--- config.mk ---
export PLATFORM = ihp-sg13g2
export DESIGN_NAME = note_sequencer
export DESIGN_NICKNAME = d
export VERILOG_FILES = /design/src/rtl/note_sequencer.sv
export SDC_FILE = /design/constraint.sdc
export NUM_CORES = 1
export LEC_CHECK = 0
export BUFFER_PORTS_ARGS = -buffer_cell sg13g2_buf_2
export CAP_MARGIN = 20
export CELL_PAD_IN_SITES_DETAIL_PLACEMENT = 1
export CELL_PAD_IN_SITES_GLOBAL_PLACEMENT = 1
export CORE_UTILIZATION = 53
export DETAILED_ROUTE_END_ITERATION = 6
export GPL_ROUTABILITY_DRIVEN = 0
export PLACE_DENSITY = 0.84
export SYNTH_ARGS = -nofsm -noshare
export SYNTH_HDL_FRONTEND = slang
export SYNTH_SLANG_ARGS = --single-unit
--- constraint.sdc ---
create_clock -name clk -period 9.86 [get_ports clk]
set_input_delay 2.958 -clock clk [delete_from_list [all_inputs] [get_ports clk]]
set_output_delay 2.958 -clock clk [all_outputs]
set_load 0.05 [all_outputs]
--- src/rtl/note_sequencer.sv ---
`default_nettype none
// ============================================================================
// Module   : note_sequencer
// Brief    : Plays a register-table melody as a stream of pitch codes.
// Revision : 1.0 - initial release
// ============================================================================
module note_sequencer #(
    parameter int  TICK_DIV = 1000,
    parameter int  DEPTH    = 16,
    localparam int ADDR_W   = $clog2(DEPTH)
) (
    input  logic              clk,
    input  logic              reset,
    input  logic              wr_en,
    input  logic [ADDR_W-1:0] wr_addr,
    input  logic [7:0]        wr_freq,
    input  logic [7:0]        wr_dur,
    input  logic              start,
    input  logic              stop,
    input  logic              loop_en,
    output logic [7:0]        frequency_control,
    output logic              playing,
    output logic              note_strobe,
    output logic              done,
    output logic [ADDR_W-1:0] index
);
    localparam int PRE_W = $clog2(TICK_DIV);
    localparam logic [PRE_W-1:0]  c_tick_last  = PRE_W'(TICK_DIV - 1);
    localparam logic [ADDR_W-1:0] c_last_index = ADDR_W'(DEPTH - 1);

    typedef enum logic [1:0] {
        S_IDLE = 2'd0,
        S_LOAD = 2'd1,
        S_PLAY = 2'd2
    } state_t;

    logic [7:0]        r_tab_freq [DEPTH];
    logic [7:0]        r_tab_dur  [DEPTH];

    state_t            r_state,     w_state;
    logic [ADDR_W-1:0] r_index,     w_index;
    logic [7:0]        r_freq,      w_freq;
    logic [7:0]        r_remaining, w_remaining;
    logic [PRE_W-1:0]  r_prescaler, w_prescaler;
    logic              r_strobe,    w_strobe;
    logic              r_done,      w_done;
    logic [7:0]        w_entry_freq;
    logic [7:0]        w_entry_dur;

    always_ff @(posedge clk or posedge reset) begin
        if (reset) begin
            for (int i = 0; i < DEPTH; i++) begin
                r_tab_freq[i] <= '0;
                r_tab_dur[i]  <= '0;
            end
        end else if (wr_en) begin
            r_tab_freq[wr_addr] <= wr_freq;
            r_tab_dur[wr_addr]  <= wr_dur;
        end
    end

    // Register read port: a write this cycle only becomes visible next cycle.
    assign w_entry_freq = r_tab_freq[r_index];
    assign w_entry_dur  = r_tab_dur[r_index];

    always_ff @(posedge clk or posedge reset) begin
        if (reset) begin
            r_state     <= S_IDLE;
            r_index     <= '0;
            r_freq      <= '0;
            r_remaining <= '0;
            r_prescaler <= '0;
            r_strobe    <= 1'b0;
            r_done      <= 1'b0;
        end else begin
            r_state     <= w_state;
            r_index     <= w_index;
            r_freq      <= w_freq;
            r_remaining <= w_remaining;
            r_prescaler <= w_prescaler;
            r_strobe    <= w_strobe;
            r_done      <= w_done;
        end
    end

    always_comb begin
        w_state     = r_state;
        w_index     = r_index;
        w_freq      = r_freq;
        w_remaining = r_remaining;
        w_prescaler = r_prescaler;
        w_strobe    = 1'b0;
        w_done      = 1'b0;

        if (stop) begin
            w_state     = S_IDLE;
            w_index     = '0;
            w_freq      = '0;
            w_remaining = '0;
            w_prescaler = '0;
        end else begin
            case (r_state)
                S_IDLE: begin
                    if (start) begin
                        w_state = S_LOAD;
                        w_index = '0;
                    end
                end
                S_LOAD: begin
                    if (w_entry_dur != 8'd0) begin
                        w_freq      = w_entry_freq;
                        w_remaining = w_entry_dur;
                        w_prescaler = '0;
                        w_strobe    = 1'b1;
                        w_state     = S_PLAY;
                    end else if (loop_en && (r_index != '0)) begin
                        w_index = '0;
                    end else begin
                        // Marker on entry 0 always finishes so an empty song cannot spin.
                        w_state = S_IDLE;
                        w_freq  = '0;
                        w_done  = 1'b1;
                    end
                end
                S_PLAY: begin
                    if (r_prescaler == c_tick_last) begin
                        w_prescaler = '0;
                        w_remaining = r_remaining - 8'd1;
                        if (r_remaining == 8'd1) begin
                            if (r_index != c_last_index) begin
                                w_index = r_index + 1'b1;
                                w_state = S_LOAD;
                            end else if (loop_en) begin
                                w_index = '0;
                                w_state = S_LOAD;
                            end else begin
                                w_state = S_IDLE;
                                w_freq  = '0;
                                w_done  = 1'b1;
                            end
                        end
                    end else begin
                        w_prescaler = r_prescaler + 1'b1;
                    end
                end
                default: begin
                    w_state = S_IDLE;
                end
            endcase
        end
    end

    assign frequency_control = r_freq;
    assign playing           = (r_state != S_IDLE);
    assign note_strobe       = r_strobe;
    assign done              = r_done;
    assign index             = r_index;

endmodule
`default_nettype wire

--- ihp-sg13g2_excerpts/config.mk ---
# Some lines of ihp-sg13g2/config.mk
# The design's config.mk overrides what is set with ?=.
export DONT_USE_CELLS += \
sg13g2_lgcp_1 \
sg13g2_sighold \
sg13g2_slgcp_1 \
sg13g2_dfrbp_2
export MIN_ROUTING_LAYER    ?= Metal2
export MAX_ROUTING_LAYER    ?= Metal5
--- ihp-sg13g2_excerpts/tech.lef ---
# Some lines of ihp-sg13g2/lef/sg13g2_tech.lef
LAYER Metal1
  TYPE ROUTING ;
  DIRECTION HORIZONTAL ;
  PITCH 0.42 ;
  WIDTH 0.16 ;
END Metal1
LAYER Metal2
  TYPE ROUTING ;
  DIRECTION VERTICAL ;
  PITCH 0.48 ;
  WIDTH 0.20 ;
END Metal2
LAYER Metal3
  TYPE ROUTING ;
  DIRECTION HORIZONTAL ;
  PITCH 0.42 ;
  WIDTH 0.20 ;
END Metal3
LAYER Metal4
  TYPE ROUTING ;
  DIRECTION VERTICAL ;
  PITCH 0.48 ;
  WIDTH 0.20 ;
END Metal4
LAYER Metal5
  TYPE ROUTING ;
  DIRECTION HORIZONTAL ;
  PITCH 0.42 ;
  WIDTH 0.20 ;
END Metal5
# Some lines of ihp-sg13g2/lef/sg13g2_stdcell.lef
SITE CoreSite
  CLASS CORE ;
  SIZE 0.48 BY 3.78 ;
END CoreSite
--- ihp-sg13g2_excerpts/setRC.tcl ---
# Some lines of ihp-sg13g2/setRC.tcl
# Resistance in kohm and capacitance in pF, per um of wire. Final timing uses extracted values instead.
set_layer_rc -layer Metal2 -resistance 2.53519E-03 -capacitance 1.69121E-04
set_layer_rc -layer Metal3 -resistance 1.54329E-03 -capacitance 1.82832E-04
set_layer_rc -layer Metal4 -resistance 6.31424E-04 -capacitance 1.66454E-04
set_layer_rc -layer Metal5 -resistance 6.84051E-04 -capacitance 8.57431E-05
set_wire_rc -signal -resistance 2.07259E-03 -capacitance 1.73072E-04
set_wire_rc -clock -resistance 2.48603E-03 -capacitance 1.44812E-04
--- ihp-sg13g2_excerpts/cells.lib ---
/* Parts of the Liberty data used for synthesis and timing (excerpt, values as in the source).
   Cells: for some kinds of gate, the type with the most instances after synthesis (run 1). Some
   cells of the worst setup path after synthesis (run 1) are included. Delay tables are given for
   some arcs of that path. Of an arc's conditions, only those that set its delay on the path are
   kept. The other tables are samples, cut to their first index points. Everything else is left out.
   */
/* ihp-sg13g2/lib/sg13g2_stdcell_typ_1p20V_25C.lib */
library (sg13g2_stdcell_typ_1p20V_25C) {
  delay_model : table_lookup;
  capacitive_load_unit (1,pf);
  leakage_power_unit : "1pW";
  time_unit : "1ns";
  voltage_unit : "1V";
  input_threshold_pct_fall : 50;
  input_threshold_pct_rise : 50;
  nom_temperature : 25;
  nom_voltage : 1.2;
  output_threshold_pct_fall : 50;
  output_threshold_pct_rise : 50;
  slew_lower_threshold_pct_fall : 20;
  slew_lower_threshold_pct_rise : 20;
  slew_upper_threshold_pct_fall : 80;
  slew_upper_threshold_pct_rise : 80;
  operating_conditions (sg13g2_stdcell_typ_1p20V_25C) {
    process : 1;
    temperature : 25;
    voltage : 1.2;
  }
  lu_table_template (TIMING_DELAY_7x7ds1) {
    variable_1 : input_net_transition;
    variable_2 : total_output_net_capacitance;
  }
  power_lut_template (passive_POWER_7x1ds1) {
    variable_1 : input_transition_time;
  }
  cell (sg13g2_buf_1) {
    area : 7.2576;
    cell_leakage_power : 110.317;
    pin (X) {
      direction : "output";
      function : "A";
      timing () {
        related_pin : "A";
        timing_sense : positive_unate;
        timing_type : combinational;
        cell_rise (TIMING_DELAY_7x7ds1) {
          index_1 ("0.0186, 0.0966, 0.174, 0.3294, 0.6408, 1.263, 2.5074");
          index_2 ("0.001, 0.0234, 0.039, 0.0648, 0.108, 0.18, 0.3");
          values ( \
            "0.0497009, 0.115315, 0.158891, 0.230819, 0.350969, 0.551218, 0.884669", \
            "0.0829743, 0.149228, 0.192875, 0.26469, 0.385024, 0.585176, 0.91895", \
            "0.103788, 0.170779, 0.214343, 0.286279, 0.406452, 0.606907, 0.940268", \
            "0.132908, 0.202704, 0.246186, 0.317797, 0.437829, 0.63809, 0.971759", \
            "0.172056, 0.249008, 0.292117, 0.363637, 0.483223, 0.683356, 1.01661", \
            "0.224761, 0.315172, 0.358203, 0.429152, 0.5489, 0.747993, 1.08054", \
            "0.295565, 0.406667, 0.45348, 0.525325, 0.64542, 0.845755, 1.1786" \
          );
        }
      }
    }
    pin (A) {
      direction : "input";
      capacitance : 0.00226339;
      rise_capacitance : 0.00229273;
      fall_capacitance : 0.00223405;
    }
  }
  cell (sg13g2_dfrbpq_1) {
    area : 48.9888;
    cell_leakage_power : 510.516;
    pin (Q) {
      direction : "output";
      function : "IQ";
    }
    pin (CLK) {
      direction : "input";
      capacitance : 0.00276968;
      rise_capacitance : 0.00296935;
      fall_capacitance : 0.00253673;
      internal_power () {
        rise_power (passive_POWER_7x1ds1) {
          index_1 ("0.0186, 0.0966, 0.174");
          values ( \
            "0.0110468, 0.0106605, 0.0106869" \
          );
        }
      }
    }
    pin (D) {
      direction : "input";
      capacitance : 0.00141962;
      rise_capacitance : 0.00140953;
      fall_capacitance : 0.00142972;
    }
    pin (RESET_B) {
      direction : "input";
      capacitance : 0.00508666;
      rise_capacitance : 0.00509659;
      fall_capacitance : 0.00507838;
    }
    ff (IQ,IQN) {
      clear : "RESET_B'";
      clocked_on : "CLK";
      next_state : "D";
    }
  }
  cell (sg13g2_mux2_1) {
    area : 18.144;
    cell_leakage_power : 246.339;
    pin (X) {
      direction : "output";
      function : "(!S*A0)+(S*A1)";
      timing () {
        related_pin : "S";
        timing_sense : negative_unate;
        timing_type : combinational;
        when : "(A0 * !A1)";
        cell_fall (TIMING_DELAY_7x7ds1) {
          index_1 ("0.0186, 0.0966, 0.174, 0.3294, 0.6408, 1.263, 2.5074");
          index_2 ("0.001, 0.0234, 0.039, 0.0648, 0.108, 0.18, 0.3");
          values ( \
            "0.138607, 0.204684, 0.240811, 0.299048, 0.395457, 0.555442, 0.821987", \
            "0.171992, 0.237997, 0.274246, 0.332492, 0.428918, 0.58914, 0.855724", \
            "0.193266, 0.259153, 0.295551, 0.353757, 0.450214, 0.610351, 0.876965", \
            "0.223782, 0.289763, 0.326061, 0.384371, 0.480781, 0.640974, 0.90745", \
            "0.268417, 0.334422, 0.370815, 0.429111, 0.525507, 0.685743, 0.952196", \
            "0.330238, 0.396961, 0.433315, 0.491585, 0.588106, 0.748273, 1.01484", \
            "0.412935, 0.481315, 0.517845, 0.576458, 0.672935, 0.833431, 1.0999" \
          );
        }
      }
    }
    pin (A0) {
      direction : "input";
      capacitance : 0.00278055;
      rise_capacitance : 0.00282301;
      fall_capacitance : 0.00273808;
    }
    pin (A1) {
      direction : "input";
      capacitance : 0.00288461;
      rise_capacitance : 0.0029269;
      fall_capacitance : 0.00284232;
    }
    pin (S) {
      direction : "input";
      capacitance : 0.00505031;
      rise_capacitance : 0.00509659;
      fall_capacitance : 0.00500403;
    }
  }
  cell (sg13g2_nand2_1) {
    area : 7.2576;
    pin (Y) {
      direction : "output";
      function : "!(A*B)";
      timing () {
        related_pin : "B";
        timing_sense : negative_unate;
        timing_type : combinational;
        cell_fall (TIMING_DELAY_7x7ds1) {
          index_1 ("0.0186, 0.0966, 0.174, 0.3294, 0.6408, 1.263, 2.5074");
          index_2 ("0.001, 0.0234, 0.039, 0.0648, 0.108, 0.18, 0.3");
          values ( \
            "0.0350609, 0.128175, 0.191859, 0.297118, 0.473446, 0.766725, 1.25585", \
            "0.0596944, 0.16506, 0.229528, 0.335047, 0.5114, 0.805367, 1.2942", \
            "0.0739712, 0.196359, 0.264002, 0.370969, 0.547623, 0.84148, 1.33094", \
            "0.0923331, 0.247586, 0.323694, 0.43819, 0.618674, 0.913244, 1.40263", \
            "0.116725, 0.327295, 0.421046, 0.55329, 0.750662, 1.05624, 1.54838", \
            "0.151386, 0.445147, 0.56843, 0.735453, 0.970356, 1.31214, 1.83084", \
            "0.202186, 0.606791, 0.781096, 1.00635, 1.30755, 1.72415, 2.31785" \
          );
        }
      }
    }
    pin (A) {
      direction : "input";
      capacitance : 0.00288593;
      rise_capacitance : 0.00292764;
      fall_capacitance : 0.00284422;
    }
    pin (B) {
      direction : "input";
      capacitance : 0.00297812;
      rise_capacitance : 0.00309603;
      fall_capacitance : 0.0028602;
    }
  }
}
Yosys cells after proc, flatten, opt, wreduce, memory -nomap -nowiden. Cells that the tools add are included.

Register bits: 290. Output and inout bits: 15.

Add/sub/neg operators: 3. Magnitude comparators: 3. Equal/unequal tests: 15. Mux-type cells: 55. Bitwise gates (word level): 2. Reductions and logical operators: 13.

Operator list (number): 128-bit bitwise mux (2); 8-bit two-way mux (15); 8-bit binary-select mux with 4-bit select (2); 8-bit demux with 4-bit select (1); 4-bit two-way mux (8); 8-bit case mux with 2 select lines (2); 10-bit two-way mux (3); 3-bit inequality test, second input constant (8); 10-bit case mux with 2 select lines (1); 1-bit two-way mux (12); 2-bit two-way mux (6); 4-bit inequality test, second input constant (3); 4-bit case mux with 3 select lines (1); 10-bit by 1-bit adder with 10-bit output, second input constant (1); 10-bit == test, second input constant (1); 5-bit greater-or-equal comparator, second input constant (2); 4-bit NOT with 5-bit output (2); 8-bit by 1-bit == test with 1-bit output, second input constant (1); 4-bit nonzero test (2); 8-bit nonzero test (1); 8-bit by 1-bit subtractor with 8-bit output, second input constant (1); 7-bit AND reduction (1); 2-bit case mux with 3 select lines (1); 6-bit AND reduction (1); other kinds (12) (13).

Depth between registers and ports, before layout. Gate-level depths: netlist (run 1).

Word-level depth: 8. Gate-level depth with buffers: 10. Depth with buffers taken out: 6.

Worst setup path before layout (run 1). No wires, ideal clock.

Path kind: in2reg. From: input port wr_addr[2]. To: register r_tab_dur[72] in the netlist's numbering. Library setup time: 122 ps. Arrival time: 3894 ps. Required time: 9738 ps. Path slack: 5843 ps. Cell stages on the path: 6. Buffers on the path: 3. Cells stage by stage: buf_1 nand2_1 nor3_1 buf_1 buf_1 mux2_1.

Longest elaborated chain between the ends: 6.

Ends and longest elaborated chain: start: declaration (line 15) `input logic [ADDR_W-1:0] wr_addr,`; 4-bit NOT with 5-bit output (implied by the code) (*) (line 58) `r_tab_dur[wr_addr] <= wr_dur;`; 5-bit greater-or-equal comparator (implied by the code) or 5-bit by 1-bit < comparator with 1-bit output (tied branches) (line 58); 1-bit logical AND (implied by the code) (line 58); 8-bit two-way mux (implied by the code) (line 58); 8-bit demux with 4-bit select (*) (line 58); 128-bit bitwise mux (*) (line 58); end signal: indexed assignment (line 58); end: declaration (line 38) `logic [7:0] r_tab_dur [DEPTH];`.

Mark *: on every way between the ends. The rest lies on a longest branch, timed or not. A chain may end at the register's enable or synchronous reset.

Worst setup path after layout (run 1).
From: input port wr_addr[0]. To: register r_tab_dur[124] in the netlist's numbering.

Same word-level chain as after synthesis.

Cells and area after synthesis (run 1), for the excerpt's cell types.
Cells by type: mux2_1 (number 293, area 5316.2 um2); dfrbpq_1 (number 290, area 14206.8 um2); buf_1 (number 93, area 675.0 um2); nand2_1 (number 19, area 137.9 um2); types not in the excerpt (28) (number 334, area 5174.3 um2); total (number 1029, area 25510.1 um2).

Cell delays on the worst setup path before layout (run 1). No wires, ideal clock.

Path kind: in2reg. Input arrival: 2.9580 ns.

Arc by arc: buf_1 (arc A to X, edge in and out rise to rise, input transition 0.0000 ns, load capacitance 0.0233 pF, arc delay 0.1070 ns, output arrival 3.0650 ns); nand2_1 (arc B to Y, edge in and out rise to fall, input transition 0.1032 ns, load capacitance 0.0122 pF, arc delay 0.1143 ns, output arrival 3.1793 ns); nor3_1 (arc B to Y, edge in and out fall to rise, input transition 0.0896 ns, load capacitance 0.0023 pF, arc delay 0.1059 ns, output arrival 3.2852 ns); buf_1 (arc A to X, edge in and out rise to rise, input transition 0.0782 ns, load capacitance 0.0329 pF, arc delay 0.1677 ns, output arrival 3.4530 ns); buf_1 (arc A to X, edge in and out rise to rise, input transition 0.1421 ns, load capacitance 0.0510 pF, arc delay 0.2388 ns, output arrival 3.6918 ns); mux2_1 (arc S to X, edge in and out rise to fall, input transition 0.2152 ns, load capacitance 0.0014 pF, arc delay 0.2026 ns, output arrival 3.8944 ns).

Arrival time: 3.8944 ns. Required time: 9.7377 ns. Path slack: 5.8433 ns.

==> results of run 1 <==
## through the flow
stage          hold slack (ns)  worst slack [ns]  area, um^2
5_1_grt                  0.319              5.04       28000
6_report                 0.306              5.08       28000
3_3_place_gp             0.292              4.93       25900
2_1_floorplan            0.289              1.80       25500
3_5_place_dp             0.293              4.81       25900
4_1_cts                  0.309              5.14       28000
## cell families after synthesis
group / Yosys count / share of synthesized area, %
AOI/OAI and AO/OA: 74 / 2.76
buffers and inverters: 142 / 4.78
DFF: 290 / 55.7
muxes: 358 / 30.5
and+or+nand+nor: 165 / 6.22
## power groups by stage
stage               Sequential [mW]  Clock (mW)  Combinational, mW
finish                         2.03        1.01              0.506
global route                   2.05        1.06              0.543
CTS                            2.03        1.02              0.505
detailed placement             2.04           0              0.495
global placement               2.03           0              0.483
floorplan                      2.04           0              0.394
## area by class of cell
type | count | area, um^2 | share of cell area (%)
multi-input cells | 597 | 10100 | 36.0
repair buffers | 191 | 1460 | 5.21
clock buffers | 50 | 2070 | 7.40
inverters | 29 | 160 | 0.571
flip-flops and latches | 290 | 14200 | 50.8
## state kept, by name, summed over array words and instances (netlist names)
register,count
frequency_control,8
r_tab_freq,128
r_state,2
r_remaining,8
index,4
r_tab_dur,128
done,1
note_strobe,1
r_prescaler,10
## worst max path at each step
stage / startpoint / to / slack, ns / cells after the start
global route: wr_addr[0] / r_tab_dur[124] / 5.04 / 5
floorplan: reset / done / 1.80 / 1
CTS: wr_addr[0] / r_tab_dur[124] / 5.14 / 5
global placement: wr_addr[3] / r_tab_dur[124] / 4.93 / 5
finish: wr_addr[0] / r_tab_dur[124] / 5.08 / 5
detailed placement: wr_addr[0] / r_tab_dur[124] / 4.81 / 5
## worst max-delay path: cells and delay by family
family,cells,cell delay [ns]
and+or+nand+nor,2,1.29
buffers and inverters,2,0.50
muxes,1,0.22
## cells in the mapped netlist
cell type  number
a21o_1          3
a21oi_1        24
a221oi_1        1
a22oi_1         9
and2_1          7
and3_1          2
and4_1          2
buf_1          93
buf_16          3
buf_2           8
buf_4           4
buf_8           5
dfrbpq_1      290
inv_1          28
inv_2           1
mux2_1        293
mux4_1         65
nand2_1        19
nand2b_1       10
nand3_1        18
nand3b_1        3
nand4_1        17
nor2_1         24
nor2b_1        14
nor3_1         21
nor3_2          3
nor4_1         10
nor4_2          1
o21ai_1        37
or2_1           2
or3_1           5
or4_1           7
## layer usage
metal	vias up	global-route usage [%]	routed length, um
Metal4	2	0.0402	703
Metal3	127	14.6	20300
Metal5	-	0	18
Metal1	4299	-	-
Metal2	4411	26.4	27900
==> metrics.md, run 1 <==
| Metric | Value |
|---|---|
| Setup TNS | `0 ns` |
| Most frequent cells in the layout | `mux2_1, dfrbpq_1, buf_1, mux4_1, buf_16` |
| Layout Cells excl Fill | `1157` |
| # Post-CTS Setup Buffers | `0` |
| Hold path endpoint | `frequency_control[1]` |
| Worst r2r src | `index[2]` |
| DIE AREA | `0.0647 mm^2` |
| Initial Utilization | `54.1%` |
| Die H | `254 um` |
| Iter 0 DRT Violations | `533` |
| Power Dens Cells | `127 mW/mm^2` |
| Switching Power | `0.668 mW` |
| Flop pwr share | `57.2%` |
| TritonRoute pass-1 iters | `4` |
| Final period utilization | `48.4%` |
| Clock skew | `0.00899 ns` |
| Fin util | `59.3%` |
| WP data arrival | `4.96 ns` |
| DRT Wirelength | `49000 um` |
| Num Clock Sinks | `290` |
| Nature of the critical path startpoint | `primary input` |
| Core area | `0.0472 mm^2` |
| Synth Net Count | `1055` |
| Tap Cells | `0` |
| Min cycle time layout | `4.78 ns` |
| Outcome | `finished clean` |
| Fin. Hold Viols | `0` |
| Filler Cells Inserted | `2554` |
| # DRC | `0` |
| Share of cells above drive strength 1 | `8.21%` |
| Pins over their fanout limit | `0` |
| Cells after Synth | `1029` |
| Placement row count | `57` |
| Hold Path Origin | `frequency_control[1]` |
| Fmax | `209 MHz` |
| Vias | `8839` |
| Total GRT Usage | `9.96%` |
| CTS Buf Count | `46` |
| Worst Setup Path Type | `primary input to flip-flop` |
| Synthesis-to-layout area growth | `9.69%` |
| Cell area after synthesis | `0.0255 mm^2` |
| Synth top area share | `55.7%` |
| Synth unique cells | `32` |
| CP cell instances | `buf_2 > nand2b_1 > nor4_1 > buf_1 > mux2_1` |
| Max clock buf depth | `3` |
| RR Endpoint | `r_prescaler[3]` |
| Avg Inst Size Synth | `24.8 um^2` |
| Placed Instances | `1107` |
| Sw frac | `18.8%` |
| Slew @ Worst Pin | `1.49 ns` |
| Yosys top cell by area | `dfrbpq_1` |
| Clock transition at path regs | `0.03 ns` |
| Die X | `254 um` |
| CTS Root Cell | `buf_8` |
| H-Tree Depth | `3` |
| Seq/Total Area, Yosys | `55.7%` |
| RSZ-0062 raised after global routing | `false` |
| R2R Setup Slk | `6.88 ns` |
| Total Power Consumption | `3.55 mW` |
| Yosys warns | `1` |
| CP max stage delay | `1.14 ns` |
| Rel. slew slack | `40.7%` |
| R2R cell count | `11` |
| GRT Residual Overflow | `0` |
| Hold WC Path Type | `flip-flop to flip-flop` |
| Worst skew pair latency | `0.31 ns` |
| P_int | `2.88 mW` |
| Max cap viols | `0` |
| Max Slew Vio Count | `0` |
| Io pins | `41` |
| Cts hold-fix bufs | `0` |
| CTS tree | `built` |
| Post_cts resized | `0` |
| Diodes inserted | `0` |
| Most common cell after layout, fill and taps aside | `mux2_1` |
| Nature of the critical path endpoint | `flip-flop` |
| Hold Path Depth | `2` |
| Vias in the first global route | `9595` |
| Highest-delay cell along the critical path | `nor4_1` |
| Initial antenna violation count | `0` |
| Vias/cell | `7.64` |
| Final setup fails | `0` |
| Largest net degree at the start of global routing | `9` |
| Dominant cells by area after synthesis | `dfrbpq_1, mux2_1, mux4_1` |
| Worst EP required | `10.05 ns` |
| Port Buffers | `40` |
| P_leak | `1310 nW` |
| Routed Antenna Nets | `0` |
| Global-route wire length before repair | `74800 um` |
| Logic pwr share | `14.2%` |
| Max Fanout on Critical Path | `7` |
| WL per Instance | `42.3 um` |
| # nets final | `1181` |
| Peak VDD IR | `0.00147 V` |
| Clock power share | `28.6%` |
| Dpl hpwl | `34400 um` |
| Seq cells post-synth | `290` |
No activity file was read; power rests on OpenSTA's default activity.
==> inputs of run 2 (changes only) <==
Settings changed: CORE_UTILIZATION 53 to 48, PLACE_DENSITY 0.84 to 0.8.
Clock period 9.86 ns to 4.1 ns, I/O delays scaled along.
==> run 2 against run 1 <==
  * Non-clock buffer count rose by 7
  * Combinational power increased by 140%
  * Sequential power rose by 140%
  * Core utilization shrank 5.5 points
  * Global-route usage decreased by 1.1 points
  * Power increased by 140%
  * Design area up 0.23%
  * Clock power grew 140%
  * Sequential cell count unchanged
  * Via count fell by 2.5%
  * Critical path type is now flip-flop to flip-flop
==> metrics.md, run 2 (synthesis results as in run 1) <==
| Metric | Value |
|---|---|
| Die H | `266 um (was 254 um)` |
| Vias/cell | `7.41 (was 7.64)` |
| TritonRoute pass-1 iters | `5 (was 4)` |
| P_leak | `1620 nW (was 1310 nW)` |
| Initial Utilization | `48.9% (was 54.1%)` |
| Min cycle time layout | `2.60 ns` |
| DRT Wirelength | `47100 um (was 49000 um)` |
| Io pins | `41 (unchanged)` |
| Worst r2r src | `index[1] (was index[2])` |
| WL per Instance | `40.4 um (was 42.3 um)` |
| Slew @ Worst Pin | `0.814 ns (was 1.49 ns)` |
| CTS Root Cell | `buf_8 (unchanged)` |
| Hold WC Path Type | `flip-flop to flip-flop (unchanged)` |
| Total GRT Usage | `8.87% (was 9.96%)` |
| Nature of the critical path startpoint | `flip-flop (was primary input)` |
| DIE AREA | `0.0705 mm^2 (was 0.0647 mm^2)` |
| Clock power share | `28.6% (about the same)` |
| Vias | `8620 (was 8839)` |
| FF/Latch Area | `0.0142 mm^2 (unchanged)` |
| Dpl hpwl | `34200 um (was 34400 um)` |
| Num Clock Sinks | `290 (unchanged)` |
| WP data arrival | `2.77 ns (was 4.96 ns)` |
| Worst Hold Margin | `0.296 ns (was 0.306 ns)` |
| Hold Path Origin | `frequency_control[7] (was frequency_control[1])` |
| Area after DPL | `0.0260 mm^2 (was 0.0259 mm^2)` |
| P_int | `6.93 mW (was 2.88 mW)` |
| Max Slew Vio Count | `0 (unchanged)` |
| Initial antenna violation count | `0 (unchanged)` |
| # Post-CTS Setup Buffers | `0 (unchanged)` |
| Die X | `266 um (was 254 um)` |
| Filler Cells Inserted | `2911 (was 2554)` |
| Synthesis-to-layout area growth | `9.94% (was 9.69%)` |
| H-Tree Depth | `3 (unchanged)` |
| CP Launch Point | `index[1] (was wr_addr[0])` |
| Design Area, Final | `0.0280 mm^2 (about the same)` |
| Sw frac | `18.6% (was 18.8%)` |
| Flop pwr share | `57.3% (was 57.2%)` |
| Peak VDD IR | `0.00309 V (was 0.00147 V)` |
| Setup TNS | `0 ns (unchanged)` |
| Port Buffers | `40 (unchanged)` |
| Clock skew | `0.00634 ns (was 0.00899 ns)` |
| Diodes inserted | `0 (unchanged)` |
| Tap Cells | `0 (unchanged)` |
| RSZ-0062 raised after global routing | `false (unchanged)` |
| CP cell instances | `buf_2 > buf_1 > mux4_1 > mux2_1 > or4_1 > nor3_2 > nor3_2 > buf_1 > o21ai_1 (was buf_2 > nand2b_1 > nor4_1 > buf_1 > mux2_1)` |
| Iter 0 DRT Violations | `353 (was 533)` |
| Power Dens Cells | `304 mW/mm^2 (was 127 mW/mm^2)` |
| Fmax | `384 MHz` |
| # DRC | `0 (unchanged)` |
| Worst Setup Path Type | `flip-flop to flip-flop (was primary input to flip-flop)` |
| Vias in the first global route | `9794 (was 9595)` |
| Most frequent cells in the layout | `mux2_1, dfrbpq_1, buf_1, mux4_1, buf_2 (was mux2_1, dfrbpq_1, buf_1, mux4_1, buf_16)` |
| Nature of the critical path endpoint | `flip-flop (unchanged)` |
| Max Fanout on Critical Path | `8 (was 7)` |
| Share of cells above drive strength 1 | `8.59% (was 8.21%)` |
| Max clock buf depth | `3 (unchanged)` |
| Fin util | `53.8% (was 59.3%)` |
| Cts hold-fix bufs | `0 (unchanged)` |
| CTS Buf Count | `46 (unchanged)` |
| Highest-delay cell along the critical path | `dfrbpq_1 (was nor4_1)` |
| Final setup fails | `0 (unchanged)` |
| Clock transition at path regs | `0.03 ns (about the same)` |
| Global-route wire length before repair | `72600 um (was 74800 um)` |
| Largest net degree at the start of global routing | `9 (unchanged)` |
| GRT Residual Overflow | `0 (unchanged)` |
| CTS tree | `built (unchanged)` |
| Final period utilization | `63.4%` |
| Rel. slew slack | `67.5% (was 40.7%)` |
| Outcome | `finished clean (unchanged)` |
| Top flop regs | `r_tab_dur: 128 flops, r_tab_freq: 128 flops, r_prescaler: 10 flops (unchanged)` |
| Fin. Hold Viols | `0 (unchanged)` |
| Most common cell after layout, fill and taps aside | `mux2_1 (unchanged)` |
| Pins over their fanout limit | `0 (unchanged)` |
| Routed Antenna Nets | `0 (unchanged)` |
| Core area | `0.0521 mm^2 (was 0.0472 mm^2)` |
| Multi-input logic area | `0.0101 mm^2 (unchanged)` |
| Max cap viols | `0 (unchanged)` |
| Placement row count | `60 (was 57)` |
| Worst EP required | `4.27 ns (was 10.05 ns)` |
| Worst skew pair latency | `0.31 ns (about the same)` |
| # nets final | `1188 (was 1181)` |
| Post_cts resized | `0 (unchanged)` |
| Logic pwr share | `14.1% (was 14.2%)` |
| Switching Power | `1.59 mW (was 0.668 mW)` |
| CP max stage delay | `0.40 ns (was 1.14 ns)` |
## run 2: metrics by stage
step / setup slack [ns] / std cells / power, mW
global placement: 1.39 / 1114 / 6.05
global route: 1.30 / 1164 / 8.78
finish: 1.50 / 1164 / 8.53
detailed placement: 1.36 / 1114 / 6.09
floorplan: 0.190 / 1029 / 5.80
CTS: 1.47 / 1164 / 8.54
## run 2: path summary, 6_finish.rpt
path                                        endpoint  slack [ns]  cells after the start
worst max-delay path                  r_prescaler[1]        1.50                      9
worst min-delay path            frequency_control[7]        0.30                      2
worst max register to register        r_prescaler[1]        1.50                      9
worst min register to register  frequency_control[7]        0.30                      2
max in group asynchronous             r_tab_freq[95]        1.81                      6
min in group asynchronous              r_tab_dur[83]        1.37                      3
## run 2: power by group through the flow
stage	combinational [mW]	sequential, mW	clock [mW]
4_1_cts	1.21	4.88	2.45
5_1_grt	1.30	4.93	2.55
3_3_place_gp	1.16	4.88	0
3_5_place_dp	1.19	4.90	0
2_1_floorplan	0.946	4.86	0
6_report	1.20	4.88	2.44
## run 2: metal layers
| metal | vias up | wire length, um | global-route usage [%] |
|---|---|---|---|
| Metal4 | 0 | 573 | 0.0366 |
| Metal1 | 4322 | - | - |
| Metal3 | 96 | 22000 | 15.0 |
| Metal5 | - | 0 | 0 |
| Metal2 | 4202 | 24500 | 21.0 |
## run 2: critical path, delay by kind of cell (launching register included)
kind                   cells  cell delay (ns)
AO/OA/AOI/OAI              1             0.12
flip-flops                 1             0.40
multiplexers               2             0.53
AND/OR/NAND/NOR            3             0.64
buffers and inverters      3             0.78
## run 2: final cells by class
| type | count | share of cell area (%) |
|---|---|---|
| Timing Repair Buffer | 198 | 5.43 |
| Multi-Input combinational cell | 597 | 36.0 |
| Sequential cell | 290 | 50.7 |
| Clock buffer | 50 | 7.39 |
| Inverter | 29 | 0.576 |
==> inputs of run 3 (changes only) <==
Settings changed: ABC_AREA set to 1, CORE_UTILIZATION 48 to 50, PLACE_DENSITY 0.8 to 0.84.
Clock period 4.1 ns to 2.4 ns, I/O delays scaled along.
==> run 3 against run 2 <==
  * Via count rose by 40%
  * Sequential share of layout area fell by 1.5 points
  * Global-route usage rose by 1.9 points
  * Clock skew is 0.0045 ns higher
  * Design area grew 3.0%
  * Power rose by 66%
  * Synthesized cell count up 58%
  * Maximum frequency up 21%
  * Final cell count increased by 57%
  * Critical endpoint is now frequency_control[0]
  * Largest cell class unchanged
  * Largest power group unchanged
==> metrics.md, run 3 <==
| Metric | Value |
|---|---|
| Outcome | `finished clean (unchanged)` |
| Dpl hpwl | `42400 um (was 34200 um)` |
| Final setup fails | `0 (unchanged)` |
| Nature of the critical path endpoint | `flip-flop (unchanged)` |
| Synth top area share | `54.7% (was 55.7%)` |
| Share of cells above drive strength 1 | `10.3% (was 8.59%)` |
| Yosys warns | `1 (unchanged)` |
| FF/Latch Area | `0.0142 mm^2 (unchanged)` |
| CTS tree | `built (unchanged)` |
| P_leak | `1360 nW (was 1620 nW)` |
| Clock skew | `0.0108 ns (was 0.00634 ns)` |
| Num Clock Sinks | `290 (unchanged)` |
| Fin. Hold Viols | `0 (unchanged)` |
| Synth Net Count | `1652 (was 1055)` |
| GRT Residual Overflow | `0 (unchanged)` |
| H-Tree Depth | `3 (unchanged)` |
| Filler Cells Inserted | `3307 (was 2911)` |
| WL per Instance | `31.0 um (was 40.4 um)` |
| Worst Setup Path Type | `flip-flop to flip-flop (unchanged)` |
| WP data arrival | `2.34 ns (was 2.77 ns)` |
| Initial Utilization | `51.2% (was 48.9%)` |
| Setup TNS | `0 ns (unchanged)` |
| Die H | `263 um (was 266 um)` |
| Cell area after synthesis | `0.0260 mm^2 (was 0.0255 mm^2)` |
| Max Fanout on Critical Path | `8 (unchanged)` |
| Nature of the critical path startpoint | `flip-flop (unchanged)` |
| Multi-input logic area | `0.00990 mm^2 (was 0.0101 mm^2)` |
| Slew @ Worst Pin | `0.509 ns (was 0.814 ns)` |
| Cells after Synth | `1626 (was 1029)` |
| Routed Antenna Nets | `0 (unchanged)` |
| Seq/Total Area, Yosys | `54.7% (was 55.7%)` |
| Most common cell after layout, fill and taps aside | `nand2_1 (was mux2_1)` |
| Io pins | `41 (unchanged)` |
| # DRC | `0 (unchanged)` |
| Most frequent cells in the layout | `nand2_1, dfrbpq_1, o21ai_1, buf_1, a21oi_1 (was mux2_1, dfrbpq_1, buf_1, mux4_1, buf_2)` |
| Vias | `12110 (was 8620)` |
| Worst skew pair latency | `0.31 ns (about the same)` |
| Vias in the first global route | `12392 (was 9794)` |
| Largest net degree at the start of global routing | `9 (unchanged)` |
| Min cycle time layout | `2.15 ns (was 2.60 ns)` |
| R2R Setup Slk | `0.25 ns (was 1.50 ns)` |
| Placement row count | `59 (was 60)` |
| Post_cts resized | `0 (unchanged)` |
| Max clock buf depth | `3 (unchanged)` |
| Final period utilization | `89.7% (was 63.4%)` |
| Die X | `263 um (was 266 um)` |
| Seq cells post-synth | `290 (unchanged)` |
| Dominant cells by area after synthesis | `dfrbpq_1, nand2_1, o21ai_1 (was dfrbpq_1, mux2_1, mux4_1)` |
| # nets final | `1851 (was 1188)` |
| Global-route wire length before repair | `88300 um (was 72600 um)` |
| Port Buffers | `40 (unchanged)` |
| Diodes inserted | `0 (unchanged)` |
| RSZ-0062 raised after global routing | `false (unchanged)` |
| Rel. slew slack | `79.7% (was 67.5%)` |
| Total GRT Usage | `10.7% (was 8.87%)` |
| Worst EP required | `2.59 ns (was 4.27 ns)` |
| Ys flop type | `dfrbpq_1 (unchanged)` |
| Peak VDD IR | `0.0101 V (was 0.00309 V)` |
| Tap Cells | `0 (unchanged)` |
| Top-count cell post-synth | `nand2_1 (was mux2_1)` |
| DRT Wirelength | `56600 um (was 47100 um)` |
| # Post-CTS Setup Buffers | `0 (unchanged)` |
| Max Slew Vio Count | `0 (unchanged)` |
| Hold WC Path Type | `flip-flop to flip-flop (unchanged)` |
| Post-synth top cells | `nand2_1, dfrbpq_1, o21ai_1 (was mux2_1, dfrbpq_1, buf_1)` |
| TritonRoute pass-1 iters | `5 (unchanged)` |
| Synthesis-to-layout area growth | `11.2% (was 9.94%)` |
| CTS Root Cell | `buf_8 (unchanged)` |
| Synth unique cells | `32 (unchanged)` |
| Initial antenna violation count | `0 (unchanged)` |
| Fmax | `465 MHz (was 384 MHz)` |
| Cts hold-fix bufs | `0 (unchanged)` |
| Power Dens Cells | `491 mW/mm^2 (was 304 mW/mm^2)` |
| DIE AREA | `0.0691 mm^2 (was 0.0705 mm^2)` |
| Max cap viols | `0 (unchanged)` |
| Fin util | `56.9% (was 53.8%)` |
| Top flop regs | `r_tab_dur: 128 flops, r_tab_freq: 128 flops, r_prescaler: 10 flops (unchanged)` |
| Yosys top cell by area | `dfrbpq_1 (unchanged)` |
| Pins over their fanout limit | `0 (unchanged)` |
| Clock transition at path regs | `0.03 ns (about the same)` |
| Vias/cell | `6.63 (was 7.41)` |
| Core area | `0.0507 mm^2 (was 0.0521 mm^2)` |
| Iter 0 DRT Violations | `784 (was 353)` |
| CTS Buf Count | `46 (unchanged)` |
| Avg Inst Size Synth | `16.0 um^2 (was 24.8 um^2)` |
[run 3: power breakdown]
part           total, mW  internal [mW]  switching, mW
sequential          8.18           7.81          0.366
combinational       1.84          0.727           1.12
clock               4.18           2.75           1.43
[run 3: critical path, cell delays in order, from the launching register on]
cell and delay (ns):
dfrbpq_1 0.33, buf_1 0.20, buf_1 0.21, nand2_1 0.10, nand3_1 0.06, nand2_1 0.06
nand2_1 0.04, nand2_1 0.07, nand2_1 0.08, nand2_2 0.08, nor2_2 0.07, nand2_2 0.06
nor2_2 0.10, nand3_1 0.21, buf_1 0.22, nand3_1 0.10, nand2_2 0.05
[run 3: path summary, 6_finish.rpt]
| check | from | endpoint | cells past startpoint |
|---|---|---|---|
| max | index[2] | frequency_control[0] | 16 |
| min | r_tab_dur[6] | r_tab_dur[6] | 2 |
| max reg2reg | index[2] | frequency_control[0] | 16 |
| min reg2reg | r_tab_dur[6] | r_tab_dur[6] | 2 |
| max in group asynchronous | reset | r_tab_freq[57] | 5 |
| min in group asynchronous | reset | r_tab_freq[95] | 3 |
[run 3: final cells by class]
cell class,instances,area share (%)
multi-input cells,1122,34.3
clock buffers,50,7.17
inverters,98,2.00
flip-flops and latches,290,49.2
repair buffers,267,7.37
[run 3: routing by layer]
layer | wire length (um) | part of all wire (%) | track usage (%)
Metal5 | 0 | 0 | 0
Metal2 | 31700 | 56 | 28.8
Metal3 | 22800 | 40 | 15.4
Metal4 | 2050 | 3.6 | 0.255
[run 3: through the flow]
stage | cell area (um^2) | total power, mW | setup WS [ns] | instances | hold slack, ns
floorplan | 26000 | 9.49 | 0.205 | 1626 | 0.265
global placement | 26800 | 9.89 | 0.358 | 1777 | 0.275
detailed placement | 26800 | 10.0 | 0.245 | 1777 | 0.279
CTS | 28900 | 14.2 | 0.217 | 1827 | 0.289
global route | 28900 | 14.7 | 0.0435 | 1827 | 0.299
finish | 28900 | 14.2 | 0.247 | 1827 | 0.290
[run 3: cell families after synthesis]
kind of cell              Yosys count  synth area share, %
xor gates and xnor gates            8                0.447
and+or+nand+nor                   662                 20.8
DFF                               290                 54.7
muxes                              14                0.978
AOI/OAI and AO/OA                 438                 15.9
buffers and inverters             214                 7.23
